`config.mk`:
```
export PLATFORM = ihp-sg13g2
export DESIGN_NAME = csa_resolver_flat
export DESIGN_NICKNAME = d
export VERILOG_FILES = /design/src/rtl/csa_pkg.sv /design/src/rtl/csa_resolver_if.sv /design/src/rtl/csa_resolver_digit_adder.sv /design/src/rtl/csa_resolver.sv /design/src/flat_wrapper.sv
export SDC_FILE = /design/constraint.sdc
export NUM_CORES = 1
export LEC_CHECK = 0
export BUFFER_PORTS_ARGS = -buffer_cell sg13g2_buf_2
export CAP_MARGIN = 10
export CELL_PAD_IN_SITES_DETAIL_PLACEMENT = 1
export CELL_PAD_IN_SITES_GLOBAL_PLACEMENT = 2
export CORE_MARGIN = 24
export CORE_UTILIZATION = 38
export CTS_BUF_LIST = sg13g2_buf_4
export CTS_CLUSTER_SIZE = 4
export DETAILED_ROUTE_END_ITERATION = 7
export MAX_ROUTING_LAYER = Metal4
export PLACE_DENSITY_LB_ADDON = 0.1
export SYNTH_ARGS = -nofsm -noshare
export SYNTH_HDL_FRONTEND = slang
export SYNTH_SLANG_ARGS = --single-unit
```
`constraint.sdc`:
```
create_clock -name clk -period 1.06 [get_ports clk]
set_clock_uncertainty 0.1 [all_clocks]
set_input_delay 0.159 -clock clk [delete_from_list [all_inputs] [get_ports clk]]
set_output_delay 0.159 -clock clk [all_outputs]
set_load 0.1 [all_outputs]
```
`src/rtl/csa_pkg.sv`:
```
// Shared definitions for the carry-save datapath: resolver FSM states and
// the default operand geometry used by both the adder and the resolver.
package csa_pkg;

    typedef enum logic [1:0] {
        IDLE = 2'd0,
        RUN  = 2'd1,
        DONE = 2'd2
    } csa_state_e;

    localparam int CSA_WIDTH = 5;
    localparam int CSA_DIGIT = 1;

    // Counter width able to hold 0..n.
    function automatic int csa_cnt_width(input int n);
        return (n < 1) ? 1 : $clog2(n + 1);
    endfunction

endpackage

```
`src/rtl/csa_resolver_if.sv`:
```
// Operand/result bus of the carry-save resolver.
interface csa_resolver_if #(
    parameter int WIDTH = csa_pkg::CSA_WIDTH
);
    // A transfer happens on a rising edge where valid && ready. The source
    // keeps valid and its payload stable until then; ready may change freely.
    logic             in_valid;
    logic             in_ready;
    logic [WIDTH-1:0] sum_in;
    logic [WIDTH-1:0] carry_in;
    logic             out_valid;
    logic             out_ready;
    logic [WIDTH:0]   result;
    logic             busy;

    modport master (
        output in_valid, sum_in, carry_in, out_ready,
        input  in_ready, out_valid, result, busy
    );

    modport slave (
        input  in_valid, sum_in, carry_in, out_ready,
        output in_ready, out_valid, result, busy
    );
endinterface

```
`src/rtl/csa_resolver_digit_adder.sv`:
```
// Combinational DIGIT-bit ripple full-adder chain used by the resolver.
module digit_adder #(
    parameter int DIGIT = csa_pkg::CSA_DIGIT
) (
    input  logic [DIGIT-1:0] a_i,
    input  logic [DIGIT-1:0] b_i,
    input  logic             cin_i,
    output logic [DIGIT-1:0] sum_o,
    output logic             cout_o
);
    logic [DIGIT:0] carry;

    assign carry[0] = cin_i;

    for (genvar i = 0; i < DIGIT; i++) begin : g_fa
        assign sum_o[i]     = a_i[i] ^ b_i[i] ^ carry[i];
        assign carry[i + 1] = (a_i[i] & b_i[i]) | (carry[i] & (a_i[i] ^ b_i[i]));
    end

    assign cout_o = carry[DIGIT];
endmodule

```
`src/rtl/csa_resolver.sv`:
```
// Digit-serial carry-propagate resolver: turns a (sum, carry) pair into a
// WIDTH+1-bit binary result, DIGIT bits per cycle.
module csa_resolver
    import csa_pkg::*;
#(
    parameter int WIDTH = CSA_WIDTH,
    parameter int DIGIT = CSA_DIGIT
) (
    input  logic                 clk,
    input  logic                 rst_n,
    csa_resolver_if.slave        bus,
    output csa_state_e           state_o
);
    localparam int N  = WIDTH / DIGIT;
    localparam int CW = csa_cnt_width(N);
    localparam logic [CW-1:0] LAST = CW'(N - 1);

    csa_state_e       state_q, state_d;
    logic [WIDTH-1:0] s_q, s_d;
    logic [WIDTH-1:0] c_q, c_d;
    logic [WIDTH-1:0] acc_q, acc_d;
    logic [WIDTH:0]   result_q, result_d;
    logic [CW-1:0]    cnt_q, cnt_d;
    logic             cy_q, cy_d;

    logic [DIGIT-1:0] dig;
    logic             dig_cout;

    digit_adder #(.DIGIT(DIGIT)) u_digit_adder (
        .a_i    (s_q[DIGIT-1:0]),
        .b_i    (c_q[DIGIT-1:0]),
        .cin_i  (cy_q),
        .sum_o  (dig),
        .cout_o (dig_cout)
    );

    always_ff @(posedge clk) begin
        if (!rst_n) begin
            state_q  <= IDLE;
            s_q      <= '0;
            c_q      <= '0;
            acc_q    <= '0;
            result_q <= '0;
            cnt_q    <= '0;
            cy_q     <= 1'b0;
        end else begin
            state_q  <= state_d;
            s_q      <= s_d;
            c_q      <= c_d;
            acc_q    <= acc_d;
            result_q <= result_d;
            cnt_q    <= cnt_d;
            cy_q     <= cy_d;
        end
    end

    always_comb begin
        state_d  = state_q;
        s_d      = s_q;
        c_d      = c_q;
        acc_d    = acc_q;
        result_d = result_q;
        cnt_d    = cnt_q;
        cy_d     = cy_q;
        case (state_q)
            IDLE: begin
                if (bus.in_valid) begin
                    state_d = RUN;
                    s_d     = bus.sum_in;
                    c_d     = bus.carry_in;
                    acc_d   = '0;
                    cnt_d   = '0;
                    cy_d    = 1'b0;
                end
            end
            RUN: begin
                // New digits enter at the top so the LSB digit ends at bit 0.
                s_d   = s_q >> DIGIT;
                c_d   = c_q >> DIGIT;
                acc_d = (acc_q >> DIGIT) | (WIDTH'(dig) << (WIDTH - DIGIT));
                cy_d  = dig_cout;
                cnt_d = cnt_q + 1'b1;
                if (cnt_q == LAST) begin
                    state_d  = DONE;
                    result_d = {dig_cout, acc_d};
                end
            end
            DONE: begin
                if (bus.out_ready) begin
                    state_d = IDLE;
                end
            end
            default: state_d = IDLE;
        endcase
    end

    assign bus.in_ready  = (state_q == IDLE) && rst_n;
    assign bus.out_valid = (state_q == DONE);
    assign bus.result    = result_q;
    assign bus.busy      = (state_q != IDLE);
    assign state_o       = state_q;
endmodule

```
`src/flat_wrapper.sv`:
```
// flat-port wrapper written by rule: the top's interface ports become plain ports
module csa_resolver_flat import csa_pkg::*;
#(
    parameter int WIDTH = CSA_WIDTH,
    parameter int DIGIT = CSA_DIGIT
)
  (clk, rst_n, state_o, bus_in_valid, bus_sum_in, bus_carry_in, bus_out_ready, bus_in_ready, bus_out_valid, bus_result, bus_busy);
  csa_resolver_if #(.WIDTH(WIDTH)) bus_i ();
  input  logic clk;
  input  logic rst_n;
  output csa_state_e state_o;
  input wire logic [$bits(bus_i.in_valid)-1:0] bus_in_valid;
  input wire logic [$bits(bus_i.sum_in)-1:0] bus_sum_in;
  input wire logic [$bits(bus_i.carry_in)-1:0] bus_carry_in;
  input wire logic [$bits(bus_i.out_ready)-1:0] bus_out_ready;
  output wire logic [$bits(bus_i.in_ready)-1:0] bus_in_ready;
  output wire logic [$bits(bus_i.out_valid)-1:0] bus_out_valid;
  output wire logic [$bits(bus_i.result)-1:0] bus_result;
  output wire logic [$bits(bus_i.busy)-1:0] bus_busy;
  assign bus_i.in_valid = bus_in_valid;
  assign bus_i.sum_in = bus_sum_in;
  assign bus_i.carry_in = bus_carry_in;
  assign bus_i.out_ready = bus_out_ready;
  assign bus_in_ready = bus_i.in_ready;
  assign bus_out_valid = bus_i.out_valid;
  assign bus_result = bus_i.result;
  assign bus_busy = bus_i.busy;
  csa_resolver #(.WIDTH(WIDTH), .DIGIT(DIGIT)) u_core (.clk(clk), .rst_n(rst_n), .bus(bus_i), .state_o(state_o));
endmodule
```
`ihp-sg13g2_excerpts/config.mk`:
```
# Some lines of ihp-sg13g2/config.mk
# The design's config.mk overrides what is set with ?=.
export DONT_USE_CELLS += \
sg13g2_lgcp_1 \
sg13g2_sighold \
sg13g2_slgcp_1 \
sg13g2_dfrbp_2
export IO_PLACER_V ?= Metal2
export IO_PLACER_H ?= Metal3
export MIN_ROUTING_LAYER    ?= Metal2
export MAX_ROUTING_LAYER    ?= Metal5
```
`ihp-sg13g2_excerpts/tech.lef`:
```
# Some lines of ihp-sg13g2/lef/sg13g2_tech.lef
LAYER Metal2
  TYPE ROUTING ;
  DIRECTION VERTICAL ;
  PITCH 0.48 ;
  WIDTH 0.20 ;
END Metal2
LAYER Metal3
  TYPE ROUTING ;
  DIRECTION HORIZONTAL ;
  PITCH 0.42 ;
  WIDTH 0.20 ;
END Metal3
LAYER Metal4
  TYPE ROUTING ;
  DIRECTION VERTICAL ;
  PITCH 0.48 ;
  WIDTH 0.20 ;
END Metal4
LAYER Metal5
  TYPE ROUTING ;
  DIRECTION HORIZONTAL ;
  PITCH 0.42 ;
  WIDTH 0.20 ;
END Metal5
# Some lines of ihp-sg13g2/lef/sg13g2_stdcell.lef
SITE CoreSite
  CLASS CORE ;
  SIZE 0.48 BY 3.78 ;
END CoreSite
```
`ihp-sg13g2_excerpts/setRC.tcl`:
```
# Some lines of ihp-sg13g2/setRC.tcl
# Resistance in kohm and capacitance in pF, per um of wire. Final timing uses extracted values instead.
set_layer_rc -layer Metal2 -resistance 2.53519E-03 -capacitance 1.69121E-04
set_layer_rc -layer Metal3 -resistance 1.54329E-03 -capacitance 1.82832E-04
set_layer_rc -layer Metal4 -resistance 6.31424E-04 -capacitance 1.66454E-04
set_layer_rc -layer Metal5 -resistance 6.84051E-04 -capacitance 8.57431E-05
set_wire_rc -signal -resistance 2.07259E-03 -capacitance 1.73072E-04
set_wire_rc -clock -resistance 2.48603E-03 -capacitance 1.44812E-04
```
`ihp-sg13g2_excerpts/cells.lib`:
```
/* An excerpt, not the whole library; the values are those that the flow read. Cells: for some kinds
   of gate, the type with the most instances after synthesis of the first run. It also covers part
   of the worst setup path after synthesis of the first run. Some of that path's arcs have their
   delay table, in full. Other cells, attributes and tables are omitted. */
/* ihp-sg13g2/lib/sg13g2_stdcell_typ_1p20V_25C.lib */
library (sg13g2_stdcell_typ_1p20V_25C) {
  delay_model : table_lookup;
  capacitive_load_unit (1,pf);
  leakage_power_unit : "1pW";
  time_unit : "1ns";
  voltage_unit : "1V";
  nom_temperature : 25;
  nom_voltage : 1.2;
  operating_conditions (sg13g2_stdcell_typ_1p20V_25C) {
    process : 1;
    temperature : 25;
    voltage : 1.2;
  }
  lu_table_template (TIMING_DELAY_7x7ds1) {
    variable_1 : input_net_transition;
    variable_2 : total_output_net_capacitance;
  }
  cell (sg13g2_a22oi_1) {
    area : 10.8486;
    cell_leakage_power : 138.865;
    pin (Y) {
      direction : "output";
      function : "!((A1*A2)+(B1*B2))";
      max_capacitance : 0.3;
    }
    pin (A1) {
      direction : "input";
      capacitance : 0.00310361;
    }
    pin (A2) {
      direction : "input";
      capacitance : 0.00309569;
    }
    pin (B1) {
      direction : "input";
      capacitance : 0.00303787;
    }
    pin (B2) {
      direction : "input";
      capacitance : 0.00301539;
    }
  }
  cell (sg13g2_and2_1) {
    area : 9.072;
    cell_leakage_power : 137.61;
    pin (X) {
      direction : "output";
      function : "(A*B)";
      max_capacitance : 0.3;
    }
    pin (A) {
      direction : "input";
      capacitance : 0.00254256;
    }
    pin (B) {
      direction : "input";
      capacitance : 0.00253612;
    }
  }
  cell (sg13g2_dfrbpq_1) {
    area : 48.9888;
    cell_leakage_power : 510.516;
    pin (Q) {
      direction : "output";
      function : "IQ";
      max_capacitance : 0.3;
      timing () {
        related_pin : "CLK";
        timing_sense : non_unate;
        timing_type : rising_edge;
        cell_fall (TIMING_DELAY_7x7ds1) {
          index_1 ("0.0186, 0.0966, 0.174, 0.3294, 0.6408, 1.263, 2.5074");
          index_2 ("0.001, 0.0234, 0.039, 0.0648, 0.108, 0.18, 0.3");
          values ( \
            "0.154285, 0.209118, 0.243731, 0.300859, 0.396453, 0.555453, 0.820278", \
            "0.191894, 0.246853, 0.281603, 0.338701, 0.434144, 0.593605, 0.857955", \
            "0.217177, 0.272107, 0.306819, 0.363899, 0.459339, 0.618299, 0.883161", \
            "0.253708, 0.308658, 0.343414, 0.400468, 0.495945, 0.654813, 0.919667", \
            "0.304544, 0.359502, 0.394272, 0.451322, 0.546755, 0.705678, 0.97054", \
            "0.373717, 0.428682, 0.463415, 0.520528, 0.615938, 0.774976, 1.03977", \
            "0.460282, 0.51517, 0.549932, 0.607023, 0.702482, 0.861511, 1.12629" \
          );
        }
      }
    }
    pin (CLK) {
      direction : "input";
      capacitance : 0.00276968;
    }
    pin (D) {
      direction : "input";
      capacitance : 0.00141962;
    }
    pin (RESET_B) {
      direction : "input";
      capacitance : 0.00508666;
    }
    ff (IQ,IQN) {
      clear : "RESET_B'";
      clocked_on : "CLK";
      next_state : "D";
    }
  }
  cell (sg13g2_inv_1) {
    area : 5.4432;
    pin (Y) {
      direction : "output";
      function : "!(A)";
      max_capacitance : 0.3;
      timing () {
        related_pin : "A";
        timing_sense : negative_unate;
        timing_type : combinational;
        cell_fall (TIMING_DELAY_7x7ds1) {
          index_1 ("0.0186, 0.0966, 0.174, 0.3294, 0.6408, 1.263, 2.5074");
          index_2 ("0.001, 0.0234, 0.039, 0.0648, 0.108, 0.18, 0.3");
          values ( \
            "0.0198838, 0.0721482, 0.106608, 0.163526, 0.258838, 0.417664, 0.68239", \
            "0.0396842, 0.11785, 0.155482, 0.21366, 0.309006, 0.467732, 0.732414", \
            "0.0504068, 0.151895, 0.196172, 0.259858, 0.357974, 0.517016, 0.781368", \
            "0.0639681, 0.20284, 0.259958, 0.33725, 0.447722, 0.613551, 0.87889", \
            "0.0825663, 0.278092, 0.355484, 0.457674, 0.59548, 0.788178, 1.07181", \
            "0.10692, 0.382434, 0.493138, 0.633677, 0.820791, 1.06594, 1.40599", \
            "0.138582, 0.518518, 0.678865, 0.883179, 1.1421, 1.4823, 1.92415" \
          );
        }
      }
    }
    pin (A) {
      direction : "input";
      capacitance : 0.00286745;
    }
  }
  cell (sg13g2_mux2_1) {
    area : 18.144;
    cell_leakage_power : 246.339;
    pin (X) {
      direction : "output";
      function : "(!S*A0)+(S*A1)";
      max_capacitance : 0.3;
    }
    pin (A0) {
      direction : "input";
      capacitance : 0.00278055;
    }
    pin (A1) {
      direction : "input";
      capacitance : 0.00288461;
    }
    pin (S) {
      direction : "input";
      capacitance : 0.00505031;
    }
  }
  cell (sg13g2_nor2_1) {
    area : 7.2576;
    cell_leakage_power : 82.9235;
    pin (Y) {
      direction : "output";
      function : "!(A+B)";
      max_capacitance : 0.3;
      timing () {
        related_pin : "B";
        timing_sense : negative_unate;
        timing_type : combinational;
        cell_rise (TIMING_DELAY_7x7ds1) {
          index_1 ("0.0186, 0.0966, 0.174, 0.3294, 0.6408, 1.263, 2.5074");
          index_2 ("0.001, 0.0234, 0.039, 0.0648, 0.108, 0.18, 0.3");
          values ( \
            "0.0354437, 0.167884, 0.257977, 0.406183, 0.654438, 1.06774, 1.75696", \
            "0.0583183, 0.203188, 0.293381, 0.442158, 0.690831, 1.10461, 1.79402", \
            "0.0706742, 0.236449, 0.327929, 0.476635, 0.725244, 1.14, 1.82824", \
            "0.0875366, 0.294866, 0.395804, 0.54924, 0.798443, 1.21217, 1.90141", \
            "0.110238, 0.382659, 0.507416, 0.682432, 0.944948, 1.36212, 2.05097", \
            "0.139966, 0.503209, 0.664244, 0.885028, 1.19355, 1.64636, 2.34522", \
            "0.178398, 0.659607, 0.878351, 1.16965, 1.5666, 2.11326, 2.89652" \
          );
        }
      }
    }
    pin (A) {
      direction : "input";
      capacitance : 0.00304068;
    }
    pin (B) {
      direction : "input";
      capacitance : 0.00291906;
    }
  }
}
```
Word-level counts from Yosys, hierarchy flattened
Index checks and enable logic that the tools add are counted.
Cells by class
  add/sub/neg operators: 1
  bitwise gates (word level): 6
  mux-type cells: 14
  eq/ne operators: 6
  reduce and logical (&&, ||, !) cells: 7
Operators with widths (count)
  $pmux 5 s2: 3
  $mux 5: 3
  $mux 2: 3
  $pmux 2 s3: 1
  $pmux 3 s2: 1
  $or 4x5->5: 1
  $ne 2x2->1 const B: 2
  $reduce_and 2->1: 2
  $reduce_bool 2->1: 2
  $add 3x1->3 const B: 1
  $eq 3x3->1 const B: 1
  $mux 3: 1
  $reduce_and 3->1: 1
  $and 1x1->1: 2
  $eq 2x1->1 const B: 1
  $eq 2x2->1 const B: 1
  $logic_not 2->1: 1
  $ne 2x1->1 const B: 1
  $pmux 1 s2: 1
  $xor 1x1->1: 2
  $logic_and 1x1->1: 1
  $mux 1: 1
  $or 1x1->1: 1
Storage, ports and cells
  logic and storage cells: 41
  output and inout port bits: 11
  input port bits: 14
  bits in registers: 27

Longest topological paths before layout
Gate-level depths: netlist of the first run.
  depth after elaboration: 4
  depth in mapped cells: 6
  depth with buffers taken out: 4

Cells and area by module
Synthesis of the first run repeated with hierarchy kept, for this count alone.
Unflattened totals
  cell total of the unflattened synthesis: 153
  area, all modules: 2534.7 um^2
By module, submodules not included
  csa_resolver: instances 1, cells each 148, area each 2482.1 um^2, seq. area each 1273.7 um^2
  digit_adder: instances 1, cells each 5, area each 52.6 um^2, seq. area each 0.0 um^2

Worst setup path before layout of the first run
No wires, ideal clock.
  path kind: reg-to-output
  start point: register u_core.state_q[0] (netlist: u_core.state_o[0])
  end point: output port bus_in_ready
  arrival time: 1651 ps
  slack: -850 ps
  data required time: 801 ps
  buffers on the path: 0
  stages on the path, launching flop included: 4
  path through: dfrbpq_1 > nor2_1 > inv_1 > nor2_1
On the way
  cells in the longest elaborated chain, start to end: 2
Ends and longest elaborated chain
  start, declared: line csa_resolver.sv:18  | csa_state_e state_q, state_d;
  start signal, assigned: line csa_resolver.sv:47  | state_q <= state_d;
  $logic_not 2->1: line csa_resolver.sv:97  | assign bus.in_ready = (state_q == IDLE) && rst_n;
  $logic_and 1x1->1: line csa_resolver.sv:97
  end, declared: line flat_wrapper.sv:16  | output wire logic [$bits(bus_i.in_ready)-1:0] bus_in_ready;
No other way between the ends.

Final worst setup path of the first run
Same ends and word-level chain as after synthesis.

Cells and area after synthesis of the first run, for the excerpt's cell types
Instances and area
  dfrbpq_1: count 26, total area 1273.7 um^2
  nor2_1: count 22, total area 159.7 um^2
  mux2_1: count 12, total area 217.7 um^2
  a22oi_1: count 8, total area 86.8 um^2
  and2_1: count 5, total area 45.4 um^2
  inv_1: count 4, total area 21.8 um^2
  other types (17): count 51, total area 482.6 um^2
  all cells: count 128, total area 2287.7 um^2

Worst setup path after synthesis of the first run, arc by arc
No wires, ideal clock.
Start of the path
  path kind: reg-to-output
  launch clock arrival: 0.0000 ns
Arc by arc
  dfrbpq_1: arc CLK->Q, transitions rise->fall, input transition 0.0000 ns, load capacitance 0.1208 pF, arc delay 0.4158 ns
  nor2_1: arc A->Y, transitions fall->rise, input transition 0.3697 ns, load capacitance 0.0086 pF, arc delay 0.1619 ns
  inv_1: arc A->Y, transitions rise->fall, input transition 0.1421 ns, load capacitance 0.1028 pF, arc delay 0.3262 ns
  nor2_1: arc B->Y, transitions fall->rise, input transition 0.3193 ns, load capacitance 0.1000 pF, arc delay 0.7475 ns
End of the path
  arrival time: 1.6514 ns
  data required time: 0.8010 ns
  slack: -0.8504 ns

==> results of run 1 <==
==> area by class of cell <==
| type | instances | area [um^2] |
|---|---|---|
| Clock buffer | 5 | 72.6 |
| Clock inverter | 3 | 16.3 |
| Tie cell | 26 | 189 |
| Timing Repair Buffer | 40 | 423 |
| Inverter | 4 | 29.0 |
| Fill cell | 377 | 2610 |
| Sequential cell | 26 | 1280 |
| Multi-Input combinational cell | 90 | 938 |
==> power breakdown <==
| part | internal [mW] | switching [mW] | total (mW) |
|---|---|---|---|
| sequential | 1.37 | 0.0194 | 1.39 |
| clock | 0.183 | 0.223 | 0.406 |
| combinational | 0.106 | 0.125 | 0.231 |
==> state kept, by name (all words and copies together) (netlist names) <==
register           cells
u_core.bus.result      6
u_core.state_o         2
u_core.s_q             5
u_core.cnt_q           3
u_core.acc_q           4
u_core.cy_q            1
u_core.c_q             5
==> what timing repair did <==
action	4_1_cts	5_1_grt
endpoints found under the setup margin	4	17
resized for setup	5	6
pin swaps	0	3
setup buffers	0	3
endpoints found under the hold margin	0	0
==> per-layer routing <==
layer   share of wire  GRT usage  vias up
Metal1              -          -      557
Metal2           0.61      0.115      456
Metal3           0.37     0.0572       12
Metal4          0.013          0        0
Metal5              0          -        -
==> per-stage QoR <==
stage	TNS, ns	std cells	setup slack, ns	area, um^2
finish	0	194	0.0226	2940
global route	-0.166	194	-0.0445	2940
floorplan	-0.320	153	-0.144	2510
detailed placement	0	183	0.0230	2770
global placement	0	183	0.0652	2770
CTS	-0.00175	191	-0.00175	2890
==> cell usage in the layout, fill, tap and decap left out, types with 2 or more instances in the layout <==
cell type / synthesis / layout
sg13g2_tiehi: 1 / 26
sg13g2_dfrbpq_1: 26 / 24
sg13g2_buf_2: 4 / 22
sg13g2_nor2_1: 22 / 19
sg13g2_mux2_1: 12 / 12
sg13g2_buf_4: 1 / 11
sg13g2_nor2b_1: 9 / 9
sg13g2_buf_1: 2 / 9
sg13g2_a22oi_1: 8 / 8
sg13g2_nor3_1: 9 / 8
sg13g2_inv_1: 4 / 5
sg13g2_and2_1: 5 / 5
sg13g2_nand2_1: 5 / 5
sg13g2_a21oi_1: 5 / 5
sg13g2_nor2_2: 1 / 4
sg13g2_o21ai_1: 3 / 3
sg13g2_nand2b_1: 3 / 3
sg13g2_buf_8: 0 / 3
sg13g2_xnor2_1: 2 / 2
sg13g2_nand3_1: 2 / 2
sg13g2_dfrbpq_2: 0 / 2
==> critical path: cells and delay by family, from the launching register on <==
| family | cells | cell delay (ns) |
|---|---|---|
| and+or+nand+nor | 2 | 0.19 |
| DFF | 1 | 0.23 |
| buffers and inverters | 2 | 0.16 |
==> kinds of logic after synthesis <==
group / after synthesis / synth area share
xor gates and xnor gates: 2 / 0.0127
other: 1 / 0.00317
and+or+nand+nor: 59 / 0.216
muxes: 13 / 0.104
DFF: 26 / 0.557
buffers and inverters: 11 / 0.0381
AOI/OAI and AO/OA: 16 / 0.0697
==> worst max path at each step <==
stage | from | endpoint | depth (start not counted)
after global routing | u_core.state_o[0]$_SDFFE_PN0P_ | bus_in_ready | 4
after floorplan | u_core.state_o[1]$_SDFFE_PN0P_ | bus_in_ready | 3
final | u_core.state_o[0]$_SDFFE_PN0P_ | bus_in_ready | 4
after global placement | u_core.state_o[1]$_SDFFE_PN0P_ | u_core.bus.result[0]$_SDFFE_PN0P_ | 5
after CTS | u_core.state_o[0]$_SDFFE_PN0P_ | bus_in_ready | 4
after detailed placement | u_core.state_o[1]$_SDFFE_PN0P_ | u_core.bus.result[0]$_SDFFE_PN0P_ | 5
==> parameters.txt, run 1 <==
Parameter                              Value

Critical path
  R2r setup slk    0.04 ns
  CP Launch Type    flop
  Logic depth of the worst register-to-register path    5
  Crit path largest cell delay    0.23 ns
  CP dominant cell by count    sg13g2_nor2_2
  Kind of end point of the critical path    output pin
  Critical Path AT    0.78 ns
  Slowest stage cell on the critical path    sg13g2_dfrbpq_2
  Capturing point of the worst reg2reg path    u_core.bus.result[3]$_SDFFE_PN0P_
  Required time of the critical path    0.80 ns
  CP Cell Sequence    nor2_2, inv_4, nor2_2, buf_8
  Highest net fanout along the worst path    7
  Critical setup path kind    reg -> out
  Worst flop-to-flop path startpoint    u_core.state_o[0]$_SDFFE_PN0P_

Logic synthesis
  Sequential share of the synthesized area    0.557
  Count of cell types in the netlist    23
  Synth Register Bits    26
  Most used DFF post-synth    sg13g2_dfrbpq_1
  Cells taking the most area after synthesis    sg13g2_dfrbpq_1, sg13g2_mux2_1, sg13g2_nor2_1, sg13g2_a22oi_1, sg13g2_nor2b_1
  Number of warnings issued by yosys    1
  Dominant cell type by area after synthesis    sg13g2_dfrbpq_1
  Proportion of netlist area held by the largest area contributor    0.557
  Mean area per synthesized cell    17.9 um^2
  Most frequent cells after synthesis    sg13g2_dfrbpq_1, sg13g2_nor2_1, sg13g2_mux2_1
  Synthesized instance count    128
  Post-synth design cell area    2290 um^2
  Most used standard cell by instance count after synthesis    sg13g2_dfrbpq_1

Routing
  Drt first pass iters    4
  Number of antenna-violating nets in the routed design    0
  Post-DR vias/cell    5.28
  Routed length on Metal2    2660 um
  Initial detailed-routing violation count    57
  Metal4 Routed Length    56 um
  Metal3 Wirelength    1620 um
  WL per Instance    22.3 um
  Total via count after detailed routing    1025
  Detailed-route wire length    4330 um
  DRC Markers    0

Pwr
  Reported leakage power    161 nW
  Cell area power density    690 nW/um^2
  Worst IR Drop VDD    0.00636 V
  Final Total Pwr    2.03 mW

STA
  Max-fanout violation count    0
  Total count of max-transition violations in the final report    0
  RSZ-0062 raised after global routing    true
  Highest achievable clock rate    964 MHz
  Tightest hold margin    0.0376 ns
  Min Tclk post-route    1.04 ns
  Number of failing hold endpoints at the final stage    0
  Tightest Pin Transition    0.220 ns
  Slew margin rel.    0.912
  Ratio of final minimum period to clock period    0.979
  Final setup violating endpoints    0

Status
  Result of the run    complete, no violations

Layout
  Diode count    0
  Final Core Density    0.531
  Area grow syn2layout    28.7%
  Number of nets in the layout    207
  Ratio of cells with drive above 1 in the final layout    0.242

Clock network
  Clk root buf    sg13g2_buf_4
  H-Tree Level Count    2
  Clock tree from TritonCTS    done
  Worst-Skew Late Latency    0.20 ns
  Hold-fix buffer count after cts    0
  Number of buffers on the longest clock path    2
  Clock sink count    26
  TritonCTS Buffers    5
  Clock transition at the register clock pins on the worst setup and hold paths after CTS    0.05 ns

Floorplan
  Die Area    15800 um^2
  DIE WIDTH    126 um
  Chip Height    126 um
  # IOs    25
  Number of well-tap cells placed    0
  Number of placement rows    19
  Starting Density    0.412
  Placeable core region    5550 um^2

GRT
  Global-route wire length before repair    7220 um
  Largest net degree at the start of global routing    9
  Total Routing Usage GR    0.0574
  Via count of the first global-routing pass    1134
  Gr ovfl total    0
  Initial antenna violation count    0

Placed design
  Post-DP HPWL    3480 um
  Count of port buffers added during placement    24
  Gp weighted congestion    0.608

Hold path
  Startpoint of the lowest-slack hold path    rst_n
  Hold EP    u_core.bus.result[0]$_SDFFE_PN0P_
  Class of the tightest hold or removal check    in -> reg
  Hold-critical path depth    2

Flow run
  Maximum Capacitance Violations    0
(Power assumes the default switching activity.)
==> run 2, diff against run 1 <==
--- a/config.mk
+++ b/config.mk
@@ -9,6 +9,7 @@
 export CAP_MARGIN = 10
 export CELL_PAD_IN_SITES_DETAIL_PLACEMENT = 1
 export CELL_PAD_IN_SITES_GLOBAL_PLACEMENT = 2
+export CORE_ASPECT_RATIO = 0.7
 export CORE_MARGIN = 24
 export CORE_UTILIZATION = 38
 export CTS_BUF_LIST = sg13g2_buf_4
==> parameters.txt, run 2 (synthesized netlist as in run 1, its figures left out) <==
Parameter                              Value

Layout
  Number of nets in the layout    209 (+0.97%)
  Max FFs per register    6 (unchanged)
  Commonest non-fill, non-tap cell in the layout    sg13g2_buf_2
  Final Core Density    0.525 (-0.00595)
  Diode count    0 (unchanged)
  Design Area, Final    2940 um^2 (-0.18%)
  Ratio of cells with drive above 1 in the final layout    0.241 (-0.00124)
  Most used cells in the layout excluding fill and tap cells    sg13g2_buf_2, sg13g2_tiehi, sg13g2_dfrbpq_1
  Area grow syn2layout    28.5%
  # fillers    384 (+1.9%)

STA
  Number of failing hold endpoints at the final stage    0 (unchanged)
  Ratio of final minimum period to clock period    0.970 (-0.00860)
  Max-fanout violation count    0 (unchanged)
  Final setup violating endpoints    0 (unchanged)
  RSZ-0062 raised after global routing    true
  Total count of max-transition violations in the final report    0 (unchanged)
  Highest achievable clock rate    973 MHz (+0.89%)
  Setup TNS    0 ns (unchanged)
  Min Tclk post-route    1.03 ns (-0.00911 ns)
  Tightest Pin Transition    0.220 ns (+0.000309 ns)
  Slew margin rel.    0.912 (about the same)

Clock network
  Clk root buf    sg13g2_buf_4
  H-Tree Level Count    2 (unchanged)
  Worst-Skew Late Latency    0.19 ns (about the same)
  Clock sink count    26 (unchanged)
  Clock tree from TritonCTS    done
  Clock transition at the register clock pins on the worst setup and hold paths after CTS    0.05 ns (about the same)
  Number of buffers on the longest clock path    2 (unchanged)
  TritonCTS Buffers    5 (unchanged)

Routing
  WL per Instance    21.6 um (-3.4%)
  DRC Markers    0 (unchanged)
  Initial detailed-routing violation count    37 (-35%)
  Number of antenna-violating nets in the routed design    0 (unchanged)
  Post-DR vias/cell    5.03 (-4.9%)
  Total via count after detailed routing    980 (-4.4%)
  Drt first pass iters    4 (unchanged)
  Detailed-route wire length    4210 um (-2.9%)

Critical path
  Highest net fanout along the worst path    6 (-1)
  Required time of the critical path    0.80 ns (about the same)
  Critical Path AT    0.77 ns (about the same)
  Critical setup path kind    reg -> out
  CP Launch Type    flop
  Kind of end point of the critical path    output pin

Pwr
  Cell area power density    684 nW/um^2 (-0.87%)
  Reported leakage power    163 nW (+1.5%)
  Worst IR Drop VDD    0.00433 V (-32%)
  Final Total Pwr    2.01 mW (-1.0%)

GRT
  Via count of the first global-routing pass    1110 (-2.1%)
  Total Routing Usage GR    0.0531 (-0.00427)
  Initial antenna violation count    0 (unchanged)
  Gr ovfl total    0 (unchanged)
  Largest net degree at the start of global routing    9 (unchanged)
  Global-route wire length before repair    6720 um (-7.0%)

Placed design
  Gp weighted congestion    0.643 (+5.9%)
  Count of port buffers added during placement    24 (unchanged)
  DP Area    2790 um^2 (+0.85%)
  Post-DP HPWL    3420 um (-1.7%)

Status
  Result of the run    complete, no violations

Floorplan
  DIE WIDTH    141 um (+12%)
  # IOs    25 (unchanged)
  Starting Density    0.408 (-0.00387)
  Placeable core region    5600 um^2 (+0.95%)
  Number of well-tap cells placed    0 (unchanged)
  Number of placement rows    16 (-3)
  Die Area    15900 um^2 (+0.75%)
  Chip Height    113 um (-10%)

Hold path
  Class of the tightest hold or removal check    in -> reg

Flow run
  Maximum Capacitance Violations    0 (unchanged)
## run 2: changes by cell type in the layout (fill, tap and decap cells not counted)
cell / change
sg13g2_buf_2: +5
sg13g2_buf_4: -4
sg13g2_buf_1: +2
sg13g2_buf_8: -2
sg13g2_buf_16: +1
sg13g2_inv_1: -1
## run 2: repair_timing
item / 4_1_cts / 5_1_grt
hold buffers: 0 / 0
resized for setup: 0 / 4
setup buffers: 3 / 3
pin swaps: 3 / 1
endpoints found under the setup margin: 7 / 11
## run 2: worst max-delay path: stages (launching register included)
cell and delay [ns]:
sg13g2_dfrbpq_2 0.22, sg13g2_nor2_2 0.11, sg13g2_inv_4 0.04, sg13g2_nor2_2 0.09, sg13g2_buf_16 0.11
## run 2: final timing paths
kind / startpoint / endpoint / slack (ns) / depth (start not counted)
min reg2reg: u_core.bus.result[4]$_SDFFE_PN0P_ / u_core.bus.result[4]$_SDFFE_PN0P_ / 0.21 / 2
max reg2reg: u_core.state_o[1]$_SDFFE_PN0P_ / u_core.bus.result[1]$_SDFFE_PN0P_ / 0.04 / 5
min: rst_n / u_core.bus.result[0]$_SDFFE_PN0P_ / 0.04 / 2
max: u_core.state_o[1]$_SDFFE_PN0P_ / bus_in_ready / 0.03 / 4
## run 2: per-stage QoR
step	instances	setup WS (ns)	hold WS, ns
global placement	182	0.0276	0.194
detailed placement	182	-0.0374	0.202
finish	195	0.0317	0.0441
floorplan	153	-0.144	0.146
global route	195	-0.0185	0.0347
CTS	192	0.00782	0.0357
## run 2: cell type report
type	count	area, um^2	area share
Clock buffer	5	72.6	0.0247
Clock inverter	2	10.9	0.00370
Inverter	4	29.0	0.00988
Multi-Input combinational cell	90	938	0.319
Sequential cell	26	1280	0.435
Tie cell	26	189	0.0642
Timing Repair Buffer	42	423	0.144
## run 2: where the power goes
part           total, mW  switching, mW  internal (mW)
registers           1.39         0.0192           1.38
clock network      0.386          0.206          0.180
logic              0.229          0.126          0.104
total               2.01          0.351           1.66
## run 2: per-layer routing
layer	part of all wire	vias up	global-route usage	routed length [um]
Metal2	0.54	420	0.0923	2250
Metal5	0	-	-	0
Metal4	0.0021	0	0	9
Metal3	0.46	4	0.0637	1940
Metal1	-	556	-	-
